This run uses the IHP SG13G2 PDK with a modified .lib file. The gates' delay, capacitance and power values were changed, so the results differ from those of the original IHP SG13G2. The other PDK files (.lef, .gds, wire RC) are unchanged.

===== src/rtl/alu_seq_unit.sv =====
// Handshaked 32-bit ALU wrapper: single-cycle logic/arith ops, 1 bit/cycle shifts.
// Optional sticky overflow flag enabled by defining ALU_STICKY_OVF_EN.
module alu_seq_unit #(
   parameter int WIDTH    = 32,
   parameter int OP_WIDTH = 4
) (
   input  logic                clk,
   input  logic                rst_n,
   input  logic                in_valid,
   output logic                in_ready,
   input  logic [WIDTH-1:0]    X,
   input  logic [WIDTH-1:0]    Y,
   input  logic [OP_WIDTH-1:0] op_code,
   output logic                out_valid,
   input  logic                out_ready,
   output logic [WIDTH-1:0]    Z,
   output logic                equal,
   output logic                overflow,
   output logic                zero
`ifdef ALU_STICKY_OVF_EN
   ,
   output logic                ovf_sticky,
   input  logic                ovf_clr
`endif
);

   localparam int SW = $clog2(WIDTH);

   localparam logic [OP_WIDTH-1:0] OP_AND = OP_WIDTH'(0);
   localparam logic [OP_WIDTH-1:0] OP_OR  = OP_WIDTH'(1);
   localparam logic [OP_WIDTH-1:0] OP_XOR = OP_WIDTH'(2);
   localparam logic [OP_WIDTH-1:0] OP_NOR = OP_WIDTH'(3);
   localparam logic [OP_WIDTH-1:0] OP_ADD = OP_WIDTH'(4);
   localparam logic [OP_WIDTH-1:0] OP_SUB = OP_WIDTH'(5);
   localparam logic [OP_WIDTH-1:0] OP_SLT = OP_WIDTH'(6);
   localparam logic [OP_WIDTH-1:0] OP_SLL = OP_WIDTH'(7);
   localparam logic [OP_WIDTH-1:0] OP_SRL = OP_WIDTH'(8);
   localparam logic [OP_WIDTH-1:0] OP_SRA = OP_WIDTH'(9);

   // EXEC gives the one-cycle gap between accept and the first shift/result
   typedef enum logic [1:0] {
      S_IDLE,
      S_EXEC,
      S_SHIFT,
      S_DONE
   } state_t;

   state_t              r_state;
   state_t              w_next;
   logic [WIDTH-1:0]    r_x;
   logic [WIDTH-1:0]    r_y;
   logic [OP_WIDTH-1:0] r_op;
   logic [SW-1:0]       r_cnt;
   logic [WIDTH-1:0]    r_z;
   logic                r_eq;
   logic                r_ovf;

   logic [WIDTH-1:0]    w_add;
   logic [WIDTH-1:0]    w_sub;
   logic                w_add_ovf;
   logic                w_sub_ovf;
   logic                w_slt;
   logic                w_is_shift;
   logic [SW-1:0]       w_amt;
   logic [WIDTH-1:0]    w_res;
   logic                w_ovf;
   logic [WIDTH-1:0]    w_shift1;

   assign w_add = r_x + r_y;
   assign w_sub = r_x - r_y;
   assign w_add_ovf = (r_x[WIDTH-1] == r_y[WIDTH-1])
                    & (w_add[WIDTH-1] != r_x[WIDTH-1]);
   assign w_sub_ovf = (r_x[WIDTH-1] != r_y[WIDTH-1])
                    & (w_sub[WIDTH-1] != r_x[WIDTH-1]);
   assign w_slt = $signed(r_x) < $signed(r_y);
   assign w_is_shift = (r_op == OP_SLL) | (r_op == OP_SRL)
                     | (r_op == OP_SRA);
   assign w_amt = r_y[SW-1:0];

   always_comb begin
      w_res = '0;
      w_ovf = 1'b0;
      case (r_op)
         OP_AND: w_res = r_x & r_y;
         OP_OR:  w_res = r_x | r_y;
         OP_XOR: w_res = r_x ^ r_y;
         OP_NOR: w_res = ~(r_x | r_y);
         OP_ADD: begin
            w_res = w_add;
            w_ovf = w_add_ovf;
         end
         OP_SUB: begin
            w_res = w_sub;
            w_ovf = w_sub_ovf;
         end
         OP_SLT: w_res = {{(WIDTH-1){1'b0}}, w_slt};
         OP_SLL, OP_SRL, OP_SRA: w_res = r_x;
         default: w_res = '0;
      endcase
   end

   always_comb begin
      w_shift1 = r_z;
      case (r_op)
         OP_SLL:  w_shift1 = {r_z[WIDTH-2:0], 1'b0};
         OP_SRL:  w_shift1 = {1'b0, r_z[WIDTH-1:1]};
         OP_SRA:  w_shift1 = {r_z[WIDTH-1], r_z[WIDTH-1:1]};
         default: w_shift1 = r_z;
      endcase
   end

   always_ff @(posedge clk or negedge rst_n) begin
      if (!rst_n) r_state <= S_IDLE;
      else        r_state <= w_next;
   end

   always_comb begin
      w_next    = r_state;
      in_ready  = 1'b0;
      out_valid = 1'b0;
      case (r_state)
         S_IDLE: begin
            in_ready = 1'b1;
            if (in_valid) w_next = S_EXEC;
         end
         S_EXEC: begin
            if (w_is_shift && (w_amt != '0)) w_next = S_SHIFT;
            else                             w_next = S_DONE;
         end
         S_SHIFT: begin
            if (r_cnt == SW'(1)) w_next = S_DONE;
         end
         S_DONE: begin
            out_valid = 1'b1;
            if (out_ready) w_next = S_IDLE;
         end
         default: w_next = S_IDLE;
      endcase
   end

   always_ff @(posedge clk or negedge rst_n) begin
      if (!rst_n) begin
         r_x   <= '0;
         r_y   <= '0;
         r_op  <= '0;
         r_cnt <= '0;
         r_z   <= '0;
         r_eq  <= 1'b0;
         r_ovf <= 1'b0;
      end else begin
         case (r_state)
            S_IDLE: begin
               if (in_valid) begin
                  r_x  <= X;
                  r_y  <= Y;
                  r_op <= op_code;
               end
            end
            S_EXEC: begin
               r_z   <= w_res;
               r_eq  <= (r_x == r_y);
               r_ovf <= w_ovf;
               r_cnt <= w_amt;
            end
            S_SHIFT: begin
               r_z   <= w_shift1;
               r_cnt <= r_cnt - SW'(1);
            end
            default: ;
         endcase
      end
   end

   assign Z        = r_z;
   assign equal    = r_eq;
   assign overflow = r_ovf;
   assign zero     = (r_z == '0);

`ifdef ALU_STICKY_OVF_EN
   logic r_ovf_sticky;

   // clear has priority over a same-cycle overflowing transfer
   always_ff @(posedge clk or negedge rst_n) begin
      if (!rst_n)
         r_ovf_sticky <= 1'b0;
      else if (ovf_clr)
         r_ovf_sticky <= 1'b0;
      else if (out_valid && out_ready && r_ovf)
         r_ovf_sticky <= 1'b1;
   end

   assign ovf_sticky = r_ovf_sticky;
`endif

endmodule


===== config.mk =====
export PLATFORM = ihp-sg13g2
export DESIGN_NAME = alu_seq_unit
export DESIGN_NICKNAME = d
export VERILOG_FILES = /design/src/rtl/alu_seq_unit.sv
export SDC_FILE = /design/constraint.sdc
export NUM_CORES = 1
export LEC_CHECK = 0
export ABC_AREA = 1
export BUFFER_PORTS_ARGS = -buffer_cell sg13g2_buf_2
export CAP_MARGIN = 20
export CORE_MARGIN = 20
export CORE_UTILIZATION = 40
export CTS_BUF_LIST = sg13g2_buf_8
export DETAILED_ROUTE_END_ITERATION = 10
export LIB_FILES = /design/modified/sg13g2_stdcell_typ_1p20V_25C.lib
export SLEW_MARGIN = 20
export SYNTH_ARGS = -nofsm -noshare
export SYNTH_HDL_FRONTEND = slang
export SYNTH_SLANG_ARGS = --single-unit

===== constraint.sdc =====
create_clock -name clk -period 2.1 [get_ports clk]
set_input_delay 0.42 -clock clk [delete_from_list [all_inputs] [get_ports clk]]
set_output_delay 0.42 -clock clk [all_outputs]
set_load 0.03 [all_outputs]

===== ihp-sg13g2_excerpts/config.mk =====
# Some lines of ihp-sg13g2/config.mk
# A value set with ?= is a default, which the design's own settings replace.
export DONT_USE_CELLS += \
sg13g2_lgcp_1 \
sg13g2_sighold \
sg13g2_slgcp_1 \
sg13g2_dfrbp_2
export MIN_ROUTING_LAYER    ?= Metal2
export MAX_ROUTING_LAYER    ?= Metal5

===== ihp-sg13g2_excerpts/tech.lef =====
# Some lines of ihp-sg13g2/lef/sg13g2_tech.lef
LAYER Metal2
  TYPE ROUTING ;
  DIRECTION VERTICAL ;
  PITCH 0.48 ;
  WIDTH 0.20 ;
END Metal2
LAYER Metal3
  TYPE ROUTING ;
  DIRECTION HORIZONTAL ;
  PITCH 0.42 ;
  WIDTH 0.20 ;
END Metal3
LAYER Metal4
  TYPE ROUTING ;
  DIRECTION VERTICAL ;
  PITCH 0.48 ;
  WIDTH 0.20 ;
END Metal4
LAYER Metal5
  TYPE ROUTING ;
  DIRECTION HORIZONTAL ;
  PITCH 0.42 ;
  WIDTH 0.20 ;
END Metal5
# Some lines of ihp-sg13g2/lef/sg13g2_stdcell.lef
SITE CoreSite
  CLASS CORE ;
  SIZE 0.48 BY 3.78 ;
END CoreSite

===== ihp-sg13g2_excerpts/setRC.tcl =====
# Some lines of ihp-sg13g2/setRC.tcl
# Resistance in kohm and capacitance in pF, per um of wire. Final timing uses extracted values instead.
set_layer_rc -layer Metal2 -resistance 2.53519E-03 -capacitance 1.69121E-04
set_layer_rc -layer Metal3 -resistance 1.54329E-03 -capacitance 1.82832E-04
set_layer_rc -layer Metal4 -resistance 6.31424E-04 -capacitance 1.66454E-04
set_layer_rc -layer Metal5 -resistance 6.84051E-04 -capacitance 8.57431E-05
set_wire_rc -signal -resistance 2.07259E-03 -capacitance 1.73072E-04
set_wire_rc -clock -resistance 2.48603E-03 -capacitance 1.44812E-04

===== ihp-sg13g2_excerpts/modified/cells.lib =====
/* modified .lib: these are not the original PDK's values */
/* Excerpt of the modified library that the flow read. Cells: for some kinds of gate, the type with
   the most instances after synthesis (run 1). It also covers part of the worst setup path after
   synthesis (run 1). Some of that path's arcs have their delay table, with only the index points
   near the path's slews and loads. Of an arc's conditions, only those that set its delay on the
   path are kept. Further tables are examples, with their first few index points only. Other cells,
   attributes and tables are omitted. */
/* /design/modified/sg13g2_stdcell_typ_1p20V_25C.lib (modified) */
library (sg13g2_stdcell_typ_1p20V_25C) {
  delay_model : table_lookup;
  capacitive_load_unit (1,pf);
  leakage_power_unit : "1pW";
  time_unit : "1ns";
  voltage_unit : "1V";
  input_threshold_pct_fall : 50;
  input_threshold_pct_rise : 50;
  nom_voltage : 1.2;
  output_threshold_pct_fall : 50;
  output_threshold_pct_rise : 50;
  slew_lower_threshold_pct_fall : 20;
  slew_lower_threshold_pct_rise : 20;
  slew_upper_threshold_pct_fall : 80;
  slew_upper_threshold_pct_rise : 80;
  power_lut_template (POWER_7x7ds1) {
    variable_1 : input_transition_time;
    variable_2 : total_output_net_capacitance;
  }
  lu_table_template (TIMING_DELAY_7x7ds1) {
    variable_1 : input_net_transition;
    variable_2 : total_output_net_capacitance;
  }
  power_lut_template (passive_POWER_7x1ds1) {
    variable_1 : input_transition_time;
  }
  cell (sg13g2_a21oi_1) {
    area : 9.072;
    cell_leakage_power : 130.504;
    pin (Y) {
      direction : "output";
      function : "!((A1*A2)+B1)";
      max_capacitance : 0.3;
      internal_power () {
        related_pin : "B1";
        rise_power (POWER_7x7ds1) {
          index_1 ("0.0186, 0.0966, 0.174");
          index_2 ("0.001, 0.0234, 0.039");
          values ( \
            "0.00438751, 0.00526291, 0.00518216", \
            "0.00427122, 0.00477602, 0.00486999", \
            "0.0045725, 0.00462625, 0.00474267" \
          );
        }
      }
    }
    pin (A1) {
      direction : "input";
      capacitance : 0.00400851;
    }
    pin (A2) {
      direction : "input";
      capacitance : 0.00405582;
    }
    pin (B1) {
      direction : "input";
      capacitance : 0.00382813;
    }
  }
  cell (sg13g2_a21oi_2) {
    area : 14.5152;
    pin (Y) {
      direction : "output";
      function : "!((A1*A2)+B1)";
      max_capacitance : 0.6;
      timing () {
        related_pin : "A1";
        timing_sense : negative_unate;
        timing_type : combinational;
        cell_fall (TIMING_DELAY_7x7ds1) {
          index_1 ("0.0186, 0.0966, 0.174, 0.3294");
          index_2 ("0.001, 0.0468");
          values ( \
            "0.0234614, 0.0868589", \
            "0.0414205, 0.114179", \
            "0.0524324, 0.138118", \
            "0.0675662, 0.176064" \
          );
        }
      }
    }
    pin (A1) {
      direction : "input";
      capacitance : 0.00773134;
    }
    pin (A2) {
      direction : "input";
      capacitance : 0.00808677;
    }
    pin (B1) {
      direction : "input";
      capacitance : 0.00750135;
    }
  }
  cell (sg13g2_and2_1) {
    area : 9.072;
    cell_leakage_power : 174.765;
    pin (X) {
      direction : "output";
      function : "(A*B)";
      max_capacitance : 0.3;
      timing () {
        related_pin : "A";
        timing_sense : positive_unate;
        timing_type : combinational;
        cell_rise (TIMING_DELAY_7x7ds1) {
          index_1 ("0.0186, 0.0966, 0.174");
          index_2 ("0.001, 0.0234, 0.039");
          values ( \
            "0.0576788, 0.117521, 0.155543", \
            "0.0856839, 0.146373, 0.184329", \
            "0.104062, 0.16547, 0.203622" \
          );
        }
      }
    }
    pin (A) {
      direction : "input";
      capacitance : 0.00302565;
    }
    pin (B) {
      direction : "input";
      capacitance : 0.00301798;
    }
  }
  cell (sg13g2_buf_1) {
    area : 7.2576;
    cell_leakage_power : 180.92;
    pin (X) {
      direction : "output";
      function : "A";
      max_capacitance : 0.3;
    }
    pin (A) {
      direction : "input";
      capacitance : 0.00301031;
    }
  }
  cell (sg13g2_buf_4) {
    area : 14.5152;
    pin (X) {
      direction : "output";
      function : "A";
      max_capacitance : 1.2;
      timing () {
        related_pin : "A";
        timing_sense : positive_unate;
        timing_type : combinational;
        cell_rise (TIMING_DELAY_7x7ds1) {
          index_1 ("0.0186, 0.0966");
          index_2 ("0.001, 0.0936, 0.156");
          values ( \
            "0.0481866, 0.099601, 0.129536", \
            "0.0765422, 0.128761, 0.15854" \
          );
        }
      }
    }
    pin (A) {
      direction : "input";
      capacitance : 0.00492386;
    }
  }
  cell (sg13g2_dfrbpq_1) {
    area : 48.9888;
    cell_leakage_power : 566.673;
    pin (Q) {
      direction : "output";
      function : "IQ";
      max_capacitance : 0.3;
      timing () {
        related_pin : "CLK";
        timing_sense : non_unate;
        timing_type : rising_edge;
        cell_rise (TIMING_DELAY_7x7ds1) {
          index_1 ("0.0186, 0.0966");
          index_2 ("0.001, 0.0234");
          values ( \
            "0.131302, 0.186107", \
            "0.162862, 0.21815" \
          );
        }
      }
    }
    pin (CLK) {
      direction : "input";
      capacitance : 0.00301895;
      internal_power () {
        rise_power (passive_POWER_7x1ds1) {
          index_1 ("0.0186, 0.0966");
          values ( \
            "0.0118201, 0.0114067" \
          );
        }
      }
    }
    pin (D) {
      direction : "input";
      capacitance : 0.00154739;
    }
    pin (RESET_B) {
      direction : "input";
      capacitance : 0.00554446;
    }
    ff (IQ,IQN) {
      clear : "RESET_B'";
      clocked_on : "CLK";
      next_state : "D";
    }
  }
  cell (sg13g2_inv_1) {
    area : 5.4432;
    cell_leakage_power : 92.6147;
    pin (Y) {
      direction : "output";
      function : "!(A)";
      max_capacitance : 0.3;
    }
    pin (A) {
      direction : "input";
      capacitance : 0.00361299;
    }
  }
  cell (sg13g2_inv_2) {
    area : 7.2576;
    pin (Y) {
      direction : "output";
      function : "!(A)";
      max_capacitance : 0.6;
      timing () {
        related_pin : "A";
        timing_sense : negative_unate;
        timing_type : combinational;
        cell_rise (TIMING_DELAY_7x7ds1) {
          index_1 ("0.0186, 0.0966");
          index_2 ("0.001, 0.0468, 0.078");
          values ( \
            "0.0130537, 0.0615405, 0.0931108", \
            "0.0245744, 0.0925027, 0.125339" \
          );
        }
      }
    }
    pin (A) {
      direction : "input";
      capacitance : 0.00715035;
    }
  }
  cell (sg13g2_mux2_1) {
    area : 18.144;
    cell_leakage_power : 357.192;
    pin (X) {
      direction : "output";
      function : "(!S*A0)+(S*A1)";
      max_capacitance : 0.3;
      timing () {
        related_pin : "A0";
        timing_sense : positive_unate;
        timing_type : combinational;
        cell_rise (TIMING_DELAY_7x7ds1) {
          index_1 ("0.0186, 0.0966");
          index_2 ("0.001, 0.0234");
          values ( \
            "0.0489904, 0.092782", \
            "0.0710123, 0.11501" \
          );
        }
      }
    }
    pin (A0) {
      direction : "input";
      capacitance : 0.00342008;
    }
    pin (A1) {
      direction : "input";
      capacitance : 0.00354807;
    }
    pin (S) {
      direction : "input";
      capacitance : 0.00621188;
    }
  }
  cell (sg13g2_nand2_1) {
    area : 7.2576;
    cell_leakage_power : 84.4954;
    pin (Y) {
      direction : "output";
      function : "!(A*B)";
      max_capacitance : 0.3;
      internal_power () {
        related_pin : "B";
        rise_power (POWER_7x7ds1) {
          index_1 ("0.0186, 0.0966, 0.174");
          index_2 ("0.001, 0.0234");
          values ( \
            "0.0038363, 0.00412646", \
            "0.00353628, 0.00385874", \
            "0.00376508, 0.00373746" \
          );
        }
      }
    }
    pin (A) {
      direction : "input";
      capacitance : 0.00323224;
    }
    pin (B) {
      direction : "input";
      capacitance : 0.00333549;
    }
  }
  cell (sg13g2_nand2_2) {
    area : 10.8864;
    pin (Y) {
      direction : "output";
      function : "!(A*B)";
      max_capacitance : 0.6;
      timing () {
        related_pin : "B";
        timing_sense : negative_unate;
        timing_type : combinational;
        cell_rise (TIMING_DELAY_7x7ds1) {
          index_1 ("0.0186, 0.0966, 0.174");
          index_2 ("0.001, 0.0468, 0.078");
          values ( \
            "0.0201824, 0.0740663, 0.109703", \
            "0.0399936, 0.109473, 0.146198", \
            "0.0501835, 0.137798, 0.17844" \
          );
        }
      }
    }
    pin (A) {
      direction : "input";
      capacitance : 0.00626261;
    }
    pin (B) {
      direction : "input";
      capacitance : 0.00639871;
    }
  }
  cell (sg13g2_nor2_1) {
    area : 7.2576;
    cell_leakage_power : 118.581;
    pin (Y) {
      direction : "output";
      function : "!(A+B)";
      max_capacitance : 0.3;
      timing () {
        related_pin : "A";
        timing_sense : negative_unate;
        timing_type : combinational;
        cell_rise (TIMING_DELAY_7x7ds1) {
          index_1 ("0.0186, 0.0966, 0.174");
          index_2 ("0.001, 0.0234, 0.039");
          values ( \
            "0.04027, 0.166, 0.252188", \
            "0.0629862, 0.195878, 0.282356", \
            "0.0753293, 0.221948, 0.309529" \
          );
        }
      }
    }
    pin (A) {
      direction : "input";
      capacitance : 0.00431777;
    }
    pin (B) {
      direction : "input";
      capacitance : 0.00414507;
    }
  }
  cell (sg13g2_o21ai_1) {
    area : 9.072;
    cell_leakage_power : 250.747;
    pin (Y) {
      direction : "output";
      function : "!((A1+A2)*B1)";
      max_capacitance : 0.3;
      timing () {
        related_pin : "B1";
        timing_sense : negative_unate;
        timing_type : combinational;
        when : "(!A1 * A2)";
        cell_rise (TIMING_DELAY_7x7ds1) {
          index_1 ("0.0186, 0.0966, 0.174");
          index_2 ("0.001, 0.0234");
          values ( \
            "0.016251, 0.0643951", \
            "0.030995, 0.0912987", \
            "0.0387576, 0.113739" \
          );
        }
      }
    }
    pin (A1) {
      direction : "input";
      capacitance : 0.00482132;
    }
    pin (A2) {
      direction : "input";
      capacitance : 0.00477706;
    }
    pin (B1) {
      direction : "input";
      capacitance : 0.00458977;
    }
  }
  cell (sg13g2_or2_1) {
    area : 9.072;
    cell_leakage_power : 199.917;
    pin (X) {
      direction : "output";
      function : "(A+B)";
      max_capacitance : 0.3;
      timing () {
        related_pin : "A";
        timing_sense : positive_unate;
        timing_type : combinational;
        cell_rise (TIMING_DELAY_7x7ds1) {
          index_1 ("0.0186, 0.0966, 0.174");
          index_2 ("0.001, 0.0234, 0.039");
          values ( \
            "0.03382, 0.0734046, 0.0994644", \
            "0.0561182, 0.0960168, 0.122108", \
            "0.0704982, 0.110918, 0.136985" \
          );
        }
      }
    }
    pin (A) {
      direction : "input";
      capacitance : 0.00311063;
    }
    pin (B) {
      direction : "input";
      capacitance : 0.00289437;
    }
  }
  cell (sg13g2_xnor2_1) {
    area : 14.5152;
    cell_leakage_power : 264.883;
    pin (Y) {
      direction : "output";
      function : "!(A^B)";
      max_capacitance : 0.3;
      timing () {
        related_pin : "B";
        timing_sense : positive_unate;
        timing_type : combinational;
        when : "A";
        cell_rise (TIMING_DELAY_7x7ds1) {
          index_1 ("0.0186, 0.0966, 0.174");
          index_2 ("0.001, 0.0234, 0.039");
          values ( \
            "0.0544575, 0.107917, 0.142163", \
            "0.0802648, 0.13493, 0.169494", \
            "0.0973432, 0.152723, 0.187454" \
          );
        }
      }
    }
    pin (A) {
      direction : "input";
      capacitance : 0.00539692;
    }
    pin (B) {
      direction : "input";
      capacitance : 0.00488478;
    }
  }
}

Results with the modified .lib:
=== Cells and area after synthesis (run 1), for the excerpt's cell types ===
{| class="wikitable"
|+ Instances and area
! cell type !! number !! area of all instances (sq um)
|-
| nand2_1 || 201 || 1458.8
|-
| inv_1 || 173 || 941.7
|-
| a21oi_1 || 150 || 1360.8
|-
| o21ai_1 || 133 || 1206.6
|-
| dfrbpq_1 || 109 || 5339.8
|-
| nor2_1 || 101 || 733.0
|-
| mux2_1 || 66 || 1197.5
|-
| buf_1 || 50 || 362.9
|-
| xnor2_1 || 24 || 348.4
|-
| nand2_2 || 17 || 185.1
|-
| a21oi_2 || 14 || 203.2
|-
| inv_2 || 5 || 36.3
|-
| and2_1 || 4 || 36.3
|-
| buf_4 || 1 || 14.5
|-
| or2_1 || 1 || 9.1
|-
| other types (16) || 216 || 2276.1
|-
| all cells || 1265 || 15709.9
|}

=== Slew, load and delay along the worst setup path after synthesis (run 1) ===
OpenSTA, ideal clock, no wires.

* Path kind: reg-to-reg
* Clock arrival at the launching flip-flop: 0.0000 ns

{| class="wikitable"
|+ Arcs
! cell type !! timing arc !! edges !! slew at the input (ns) !! load (pF) !! cell delay (ns) !! arrival at the output (ns)
|-
| dfrbpq_1 || CLK->Q || rise->rise || 0.0000 || 0.0222 || 0.1755 || 0.1755
|-
| xnor2_1 || B->Y || rise->rise || 0.0827 || 0.0051 || 0.0857 || 0.2612
|-
| buf_4 || A->X || rise->rise || 0.0654 || 0.0366 || 0.0851 || 0.3464
|-
| a21oi_2 || A1->Y || rise->fall || 0.0369 || 0.0112 || 0.0423 || 0.3886
|-
| inv_2 || A->Y || fall->rise || 0.0369 || 0.0105 || 0.0267 || 0.4154
|-
| nand2_2 || A->Y || rise->fall || 0.0233 || 0.0045 || 0.0301 || 0.4455
|-
| o21ai_1 || B1->Y || fall->rise || 0.0235 || 0.0160 || 0.0499 || 0.4954
|-
| a21oi_2 || A1->Y || rise->fall || 0.1193 || 0.0094 || 0.0586 || 0.5541
|-
| o21ai_1 || A2->Y || fall->rise || 0.0409 || 0.0126 || 0.0926 || 0.6466
|-
| a21oi_2 || A1->Y || rise->fall || 0.0998 || 0.0127 || 0.0606 || 0.7072
|-
| o21ai_1 || A2->Y || fall->rise || 0.0443 || 0.0167 || 0.1116 || 0.8189
|-
| a21oi_2 || A1->Y || rise->fall || 0.1233 || 0.0126 || 0.0648 || 0.8836
|-
| [... 6 more ...] || n/a || n/a || n/a || n/a || n/a || n/a
|-
| nand2_2 || A->Y || fall->rise || 0.0462 || 0.0136 || 0.0390 || 1.4526
|-
| nand2_2 || A->Y || rise->fall || 0.0421 || 0.0094 || 0.0440 || 1.4966
|-
| nand2_2 || A->Y || fall->rise || 0.0362 || 0.0103 || 0.0322 || 1.5288
|-
| nand2_2 || A->Y || rise->fall || 0.0361 || 0.0062 || 0.0363 || 1.5652
|-
| nand2_2 || A->Y || fall->rise || 0.0280 || 0.0077 || 0.0268 || 1.5920
|-
| a21oi_2 || A1->Y || rise->fall || 0.0307 || 0.0111 || 0.0405 || 1.6325
|-
| inv_2 || A->Y || fall->rise || 0.0358 || 0.0153 || 0.0321 || 1.6645
|-
| nand2_2 || A->Y || rise->fall || 0.0300 || 0.0102 || 0.0423 || 1.7068
|-
| nand2_2 || B->Y || fall->rise || 0.0371 || 0.0067 || 0.0320 || 1.7388
|-
| nand2_2 || B->Y || rise->fall || 0.0249 || 0.0062 || 0.0384 || 1.7772
|-
| nand2_2 || A->Y || fall->rise || 0.0306 || 0.0064 || 0.0258 || 1.8031
|-
| nand2_2 || A->Y || rise->fall || 0.0216 || 0.0016 || 0.0244 || 1.8275
|}

* Data arrival time: 1.8275 ns
* Data required time: 2.0020 ns
* Path slack: 0.1745 ns

Results with the modified .lib:
==> results.py, run 1 <==
metrics = {
    "route": {
        "wl_per_cell_um": 26.1,
        "drt_iter0_drc": 502,
        "first_pass_iters": 5,
        "vias": 9147,
        "via_per_inst": 6.23,
        "routed_wl_mm": 38.4,
        "drcViolationCount": 0,
        "postRouteAntennaNets": 0,
    },
    "sta": {
        "fmax_mhz": 489,
        "drv_slew": 0,
        "hold_viol": 0,
        "setup_viol": 0,
        "slew_headroom_pct": 84.3,
        "drv_fanout": 1,
        "rsz0062_at_grt": "true",
        "worst_pin_slew_ns": 0.393,
        "fin_ws_ns": 0.0563,
        "fin_crit_sh_pct": 97.3,
        "clock_skew_ns": 0.00719,
        "layout_min_cycle_time_ns": 2.04,
    },
    "status": {
        "status": "complete, but fails checks",
        "violations": "fanout limit",
    },
    "synthesis": {
        "synth_top_area_share_pct": 34.0,
        "yosysWarnings": 1,
        "synth.area.top_cells": "dfrbpq_1, nand2_1, a21oi_1",
        "ys_seq_area_share_pct": 34.0,
        "synth-seq-cells": 109,
        "synth-compound-area-share_pct": 21.5,
        "synthXorXnorAreaFrac_pct": 2.22,
        "ys_types": 31,
        "synthSimpleGateAreaFrac_pct": 25.6,
        "synth_area_um2": 15700,
        "postSynthAreaPerCell_um2": 12.4,
        "synth_comb_area_leader": "simple AND/OR/NAND/NOR gates",
        "synthMuxAreaShare_pct": 7.88,
        "syn_nets": 1337,
        "synth_top_area_cell": "dfrbpq_1",
        "synthCells": 1265,
    },
    "placement": {
        "port_buffers": 108,
        "post-place-ws_ns": 0.00745,
        "hpwl_mm": 31.2,
        "gp_congestion": 0.533,
    },
    "global_routing": {
        "grt_first_pass_wirelength_mm": 58.5,
        "grt-ovfl-total": 0,
        "antenna_found_initial": 0,
        "grt_pass1_vias": 9113,
        "grtUsageTotal_pct": 8.76,
        "grt_max_degree": 17,
    },
    "floorplanning": {
        "tap_cells": 0,
        "dieArea_um2": 56700,
        "fp.dieH_um": 238,
        "rows": 51,
        "start_util_pct": 41.2,
        "ios": 109,
        "die_width_um": 238,
        "core_um2": 38100,
    },
    "cts": {
        "cts_tree": "done",
        "insertion_delay_ns": 0.17,
        "cts-htree-levels": 4,
        "numCtsBuffers": 17,
        "cts_buffer_depth": 2,
        "clockRootBuffer": "buf_8",
        "cts.sinks": 109,
        "clk_pin_slew_ns": 0.02,
    },
    "job": {
        "max_cap_violations": 0,
    },
    "finish": {
        "drive_above_1_share_pct": 13.0,
        "utilization_pct": 46.5,
        "antennaDiodeCount": 0,
        "nets": 1539,
        "fillers": 2436,
        "layout_commonest_cell": "nand2_1",
        "synthToLayoutAreaGrowth_pct": 12.7,
        "final_cell_mix": "nand2_1, inv_1, a21oi_1, o21ai_1, buf_1",
    },
    "critical_path": {
        "critPathKind": "reg -> reg",
        "startpoint_type": "flop",
        "worstSetupEndpointType": "flop",
        "worstPathRequired_ns": 2.18,
        "max_stage_delay_ns": 0.18,
        "cp_max_fo": 5,
        "cp.arrival_ns": 2.12,
        "slowest_stage": "dfrbpq_2",
    },
    "min_path": {
        "hp-class": "reg -> reg",
    },
}
## worst paths after layout
check,end,slack (ns),cells past startpoint,from
max in group asynchronous,Z[5],1.16,4,rst_n
min in group asynchronous,r_x[13],0.46,1,rst_n
max,Z[0],0.06,28,r_y[1]
min reg2reg,equal,0.24,2,equal
max reg2reg,Z[0],0.06,28,r_y[1]
min,equal,0.24,2,equal
## logic make-up after synthesis
group / Yosys count
and+or+nand+nor: 486
muxes: 68
AOI/OAI and AO/OA: 347
DFF: 109
xor gates and xnor gates: 24
buffers and inverters: 231
## area by class of cell
cell class | instances | area [µm²] | share of cell area [%]
Timing Repair Buffer | 236 | 1930 | 10.9
Inverter | 178 | 982 | 5.54
Sequential cell | 109 | 5340 | 30.2
Multi-Input combinational cell | 925 | 9040 | 51.1
Clock inverter | 3 | 16.3 | 0.0922
Clock buffer | 17 | 401 | 2.26
## stage by stage
| step | cells | hold slack (ns) | cell area, µm² | setup TNS (ns) |
|---|---|---|---|---|
| 2_1_floorplan | 1265 | 0.241 | 15700 | 0 |
| 3_3_place_gp | 1420 | 0.235 | 17000 | 0 |
| 3_5_place_dp | 1420 | 0.233 | 17000 | 0 |
| 4_1_cts | 1441 | 0.240 | 17400 | 0 |
| 5_1_grt | 1468 | 0.263 | 17700 | -0.437 |
| 6_report | 1468 | 0.237 | 17700 | 0 |
## worst max-delay path: cells and delay by family (launching register included)
family	cells	cell delay, ns
AOI/OAI and AO/OA	15	1.10
xor gates and xnor gates	1	0.14
buffers and inverters	4	0.19
DFF	1	0.18
and+or+nand+nor	8	0.35
## registers in the layout, summed over array words and instances, names as in the netlist
name	flops
overflow	1
Z	32
equal	1
r_state	2
r_op	4
r_x	32
r_y	32
r_cnt	5
## per-layer routing
metal   global-route usage [%]  routed length [µm]  share of wire [%]  vias to the layer above
Metal2                    19.5               17800                 47                     4172
Metal5                       0                  36              0.094                        -
Metal4                   0.160                1520                4.0                        6
Metal3                    15.7               18900                 49                      226
Metal1                       -                   -                  -                     4743
## synthesized netlist by cell type (all sizes together)
cell and instances:
xnor2 24, and2 4, a21oi 164, a21o 11, mux2 68, nor2 104, nand4 31, nand2 218
and4 2, nand3b 7, o21ai 133, or2 1, a221oi 13, nor3 6, nor4 12, nor2b 2
a22oi 26, inv 178, nand2b 45, nand3 54, buf 53, dfrbpq 109
## what timing repair did
action                     CTS  global route
hold buffers                 0             0
pin swaps                    2            25
setup endpoints to repair    1            15
hold endpoints to repair     0             0
gates cloned                 0             0
setup buffers                1            27
gates resized for setup      0            17
Power of run 1 is not shown: default switching activity piles up to over one toggle a cycle in this logic, so the estimate is an artifact.
==> inputs of run 2 (changes only) <==
- CORE_UTILIZATION: 40 -> 61
- PLACE_DENSITY: unset -> 0.84
Results with the modified .lib:
==> run 2 against run 1 <==
  * The run still ends with fanout limit unresolved
  * Final area hardly changed
  * Core utilization up 25 points
  * Clock-buffer cell count is the same
  * Worst setup slack gained 0.012 ns
  * Die area fell by 29%
  * Hold slack better by 0.018 ns
  * Fmax up 0.61%
  * Via count grew 1.8%
  * Flip-flop and latch count stayed put
  * Wire length is 4.7% lower
  * Critical path type unchanged
==> results.py, run 2 (synthesis results as in run 1) <==
metrics = {
    "placement": {
        "hpwl_mm": 29.2,
        "gp_congestion": 0.524,
        "placed_area_um2": 17000,
        "port_buffers": 108,
    },
    "critical_path": {
        "reg2regPathDepth": 32,
        "cp.arrival_ns": 2.10,
        "reg2reg_from": "r_y[1]",
        "slowest_stage": "dfrbpq_2",
        "startpoint_type": "flop",
        "worstSetupEndpointType": "flop",
        "critPathKind": "reg -> reg",
        "cp_max_fo": 4,
        "worstPathRequired_ns": 2.17,
        "timing.rr.end": "Z[31]",
        "max_stage_delay_ns": 0.16,
        "cpMostUsedCell": "nand2_2",
        "rrSetupSlack_ns": 0.07,
    },
    "cts": {
        "cts.sinks": 109,
        "clk_pin_slew_ns": 0.02,
        "clockRootBuffer": "buf_8",
        "cts-htree-levels": 4,
        "insertion_delay_ns": 0.17,
        "ctsHoldBuffers": 0,
        "cts_buffer_depth": 2,
        "cts_tree": "done",
        "numCtsBuffers": 17,
    },
    "floorplanning": {
        "die_width_um": 200,
        "fp.dieH_um": 200,
        "rows": 41,
        "start_util_pct": 63.2,
        "core_um2": 24800,
        "tap_cells": 0,
        "ios": 109,
        "dieArea_um2": 40200,
    },
    "route": {
        "via_per_inst": 6.35,
        "wl_per_cell_um": 24.9,
        "wl_metal4_mm": 2.65,
        "first_pass_iters": 5,
        "vias": 9316,
        "routed_wl_mm": 36.6,
        "wl_metal2_mm": 17.0,
        "drcViolationCount": 0,
        "drt_iter0_drc": 726,
        "metal3_length_mm": 16.8,
        "postRouteAntennaNets": 0,
        "top_layer": "Metal5",
    },
    "sta": {
        "fin_crit_sh_pct": 96.7,
        "fmax_mhz": 492,
        "holdWs_ns": 0.255,
        "hold_viol": 0,
        "drv_slew": 0,
        "worst_pin_slew_ns": 0.469,
        "clock_skew_ns": 0.0103,
        "finalSetupTns_ns": 0,
        "setup_viol": 0,
        "layout_min_cycle_time_ns": 2.03,
        "rsz0062_at_grt": "true",
        "drv_fanout": 1,
        "slew_headroom_pct": 81.3,
    },
    "status": {
        "status": "complete, but fails checks",
        "violations": "fanout limit",
    },
    "global_routing": {
        "grt_pass1_vias": 8743,
        "grt_first_pass_wirelength_mm": 56.0,
        "grt-ovfl-total": 0,
        "antenna_found_initial": 0,
        "grtUsageTotal_pct": 12.0,
        "grt_max_degree": 17,
    },
    "min_path": {
        "hp-class": "reg -> reg",
        "hold_end": "overflow",
        "min_from": "overflow",
        "hold-path-cell-count": 2,
    },
    "finish": {
        "final_cell_mix": "nand2_1, inv_1, a21oi_1, o21ai_1, buf_1",
        "nets": 1539,
        "drive_above_1_share_pct": 13.1,
        "antennaDiodeCount": 0,
        "synthToLayoutAreaGrowth_pct": 12.7,
        "design_area_um2": 17700,
        "layout_commonest_cell": "nand2_1",
        "fillers": 1271,
    },
    "job": {
        "max_cap_violations": 0,
    },
}
-- run 2: routing by layer --
| metal | vias up | global-route usage [%] |
|---|---|---|
| Metal1 | 4732 | - |
| Metal2 | 4103 | 27.7 |
| Metal3 | 466 | 20.3 |
| Metal4 | 15 | 0.667 |
| Metal5 | - | 0 |
-- run 2: worst max-delay path by stage --
stage                     slack (ns)   start  depth (start not counted)    end
after floorplan                 0.17  r_x[1]                         29  Z[31]
after global placement          0.12  r_y[1]                         28  Z[31]
after detailed placement        0.06  r_y[1]                         28  Z[31]
after CTS                       0.05  r_y[1]                         28  Z[31]
after global routing           -0.11  r_y[1]                         27  Z[31]
final                           0.07  r_y[1]                         32  Z[31]
-- run 2: what timing repair did --
| action | CTS | global route |
|---|---|---|
| setup buffers | 0 | 27 |
| gates resized for setup | 0 | 19 |
| endpoints found under the setup margin | 0 | 14 |
-- run 2: critical path, delay by kind of cell, from the launching register on --
| family | cells | cell delay [ns] |
|---|---|---|
| AO/OA/AOI/OAI | 13 | 0.97 |
| buffers and inverters | 6 | 0.26 |
| flip-flops | 1 | 0.16 |
| AND/OR/NAND/NOR | 13 | 0.53 |
-- run 2: final cells by class --
type | count | area (µm²) | area share (%)
inverter | 178 | 982 | 5.54
clock buffer | 17 | 401 | 2.26
timing repair buffer | 236 | 1920 | 10.9
clock inverter | 3 | 16.3 | 0.0922
multi-input combinational | 925 | 9040 | 51.0
sequential | 109 | 5350 | 30.2
-- run 2: per-stage QoR --
| stage | utilization (%) | instances | setup slack (ns) |
|---|---|---|---|
| CTS | 70.2 | 1441 | 0.0470 |
| global route | 71.3 | 1468 | -0.107 |
| global placement | 68.5 | 1421 | 0.125 |
| floorplan | - | 1265 | 0.175 |
| finish | 71.3 | 1468 | 0.0686 |
| detailed placement | 68.5 | 1421 | 0.0598 |
Power of run 2 is left out for the same reason.
==> inputs of run 3 (changes only) <==
- SETUP_SLACK_MARGIN: unset -> 0.3
Results with the modified .lib:
==> run 3 against run 2 <==
  * Core utilization rose by 6.0 points
  * Flip-flop and latch count unchanged
  * Wire length increased by 20%
  * Critical path depth is 4 lower
  * First-iteration DRC count increased by 60%
  * Fmax is 8.8% lower
  * Clock-buffer cell count unchanged
  * Final cell count rose by 11%
  * Die area is the same
  * Highest routed layer unchanged
  * The run ends with fanout limit, setup timing unresolved
  * Register-to-register slack lost 0.20 ns
  * Final area up 8.4%
  * Global-route usage increased by 1.8 points
==> results.py, run 3 (synthesis results as in run 1) <==
metrics = {
    "status": {
        "status": "complete, but fails checks",
        "violations": "fanout limit, setup timing",
    },
    "sta": {
        "fmax_mhz": 449,
        "drv_fanout": 1,
        "fin_crit_sh_pct": 106,
        "fin_ws_ns": -0.126,
        "rsz0062_at_grt": "true",
        "slew_headroom_pct": 82.1,
        "finalSetupTns_ns": -1.28,
        "hold_viol": 0,
        "worst_pin_slew_ns": 0.448,
        "clock_skew_ns": 0.00515,
        "drv_slew": 0,
        "setup_viol": 21,
        "layout_min_cycle_time_ns": 2.23,
    },
    "route": {
        "wl_metal2_mm": 18.1,
        "drcViolationCount": 0,
        "wl_metal4_mm": 6.55,
        "postRouteAntennaNets": 0,
        "via_per_inst": 6.62,
        "first_pass_iters": 5,
        "vias": 10800,
        "drt_iter0_drc": 1163,
        "metal3_length_mm": 18.8,
        "routed_wl_mm": 43.9,
        "wl_per_cell_um": 26.8,
    },
    "floorplanning": {
        "tap_cells": 0,
        "ios": 109,
        "core_um2": 24800,
        "dieArea_um2": 40200,
        "start_util_pct": 63.2,
        "die_width_um": 200,
        "fp.dieH_um": 200,
        "rows": 41,
    },
    "critical_path": {
        "startpoint_type": "flop",
        "critPathKind": "reg -> reg",
        "slowest_stage": "dfrbpq_2",
        "reg2regPathDepth": 28,
        "worstSetupEndpointType": "flop",
        "cpMostUsedCell": "buf_1",
        "reg2reg_from": "r_y[1]",
        "timing.rr.end": "Z[18]",
        "cp.arrival_ns": 2.30,
        "cp_max_fo": 3,
        "worstPathRequired_ns": 2.17,
        "rrSetupSlack_ns": -0.13,
        "max_stage_delay_ns": 0.16,
    },
    "global_routing": {
        "antenna_found_initial": 0,
        "busiest_layer": "Metal2",
        "grt_max_degree": 17,
        "grt_use_metal2_pct": 33.2,
        "grt_pass1_vias": 9816,
        "metal3_usage_pct": 21.6,
        "grt_util_metal4_pct": 1.92,
        "grt-ovfl-total": 0,
        "grt_first_pass_wirelength_mm": 64.3,
        "grtUsageTotal_pct": 13.8,
    },
    "finish": {
        "final_cell_mix": "buf_1, nand2_1, inv_1, buf_2, o21ai_1",
        "fillers": 1055,
        "nets": 1694,
        "instances_no_fill": 1635,
        "synthToLayoutAreaGrowth_pct": 22.2,
        "layout_commonest_cell": "buf_1",
        "utilization_pct": 77.3,
        "drive_above_1_share_pct": 16.2,
        "antennaDiodeCount": 0,
    },
    "placement": {
        "post-place-ws_ns": -0.0149,
        "hpwl_mm": 28.8,
        "port_buffers": 108,
        "dpl.cell_count": 1420,
        "gp_congestion": 0.534,
    },
    "min_path": {
        "hold_end": "r_y[12]",
        "hold-path-cell-count": 1,
        "min_from": "r_y[12]",
        "hp-class": "reg -> reg",
    },
    "cts": {
        "cts_buffer_depth": 2,
        "cts.sinks": 109,
        "insertion_delay_ns": 0.17,
        "clockRootBuffer": "buf_8",
        "cts_tree": "done",
        "clk_pin_slew_ns": 0.02,
        "cts-htree-levels": 4,
        "numCtsBuffers": 17,
    },
    "job": {
        "max_cap_violations": 0,
    },
}
-- run 3: changes by cell type in the layout (fill, tap and decap cells not counted), moves of 5 or more --
| cell | change |
|---|---|
| a21oi_1 | -19 |
| a21oi_2 | +19 |
| buf_1 | +115 |
| buf_2 | +34 |
| buf_8 | +6 |
| inv_1 | +7 |
| inv_2 | +5 |
| nand2_1 | -8 |
| nand2_2 | +8 |
-- run 3: timing repair --
action / in CTS / in global routing
setup buffers: 165 / 18
setup endpoints to repair: 19 / 28
resized for setup: 30 / 63
hold buffers: 0 / 0
pin swaps: 30 / 29
-- run 3: worst max path at each step --
stage,from,to,slack (ns),cells after the start
2_1_floorplan,r_x[1],Z[31],0.18,29
3_3_place_gp,r_y[1],Z[31],0.07,28
3_5_place_dp,r_x[1],Z[31],-0.01,25
4_1_cts,r_x[1],Z[23],0.18,24
5_1_grt,r_y[1],Z[17],-0.21,31
6_report,r_y[1],Z[18],-0.13,28
-- run 3: area by class of cell --
| class | instances | area, µm² | area share, % |
|---|---|---|---|
| flip-flops and latches | 109 | 5350 | 27.8 |
| multi-input cells | 925 | 9180 | 47.8 |
| clock buffers | 17 | 401 | 2.09 |
| repair buffers | 391 | 3210 | 16.7 |
| inverters | 178 | 991 | 5.16 |
| clock inverters | 15 | 81.6 | 0.425 |
-- run 3: worst max-delay path, delay by kind of cell, from the launching register on --
family	cells	cell delay, ns
compound gates	8	0.65
simple gates	9	0.60
buf+inv	10	0.57
flops	1	0.16
xor+xnor	1	0.12
-- run 3: through the flow --
| stage | cell area [µm²] | hold WS, ns |
|---|---|---|
| 3_5_place_dp | 17000 | 0.260 |
| 4_1_cts | 18800 | 0.265 |
| 3_3_place_gp | 17000 | 0.255 |
| 5_1_grt | 19200 | 0.275 |
| 6_report | 19200 | 0.262 |
| 2_1_floorplan | 15700 | 0.241 |
-- run 3: routing by layer --
| metal | vias to the layer above | part of all wire, % |
|---|---|---|
| Metal3 | 940 | 43 |
| Metal2 | 4767 | 41 |
| Metal1 | 5060 | - |
| Metal4 | 57 | 15 |
| Metal5 | - | 0.94 |
Power of run 3 is left out for the same reason.
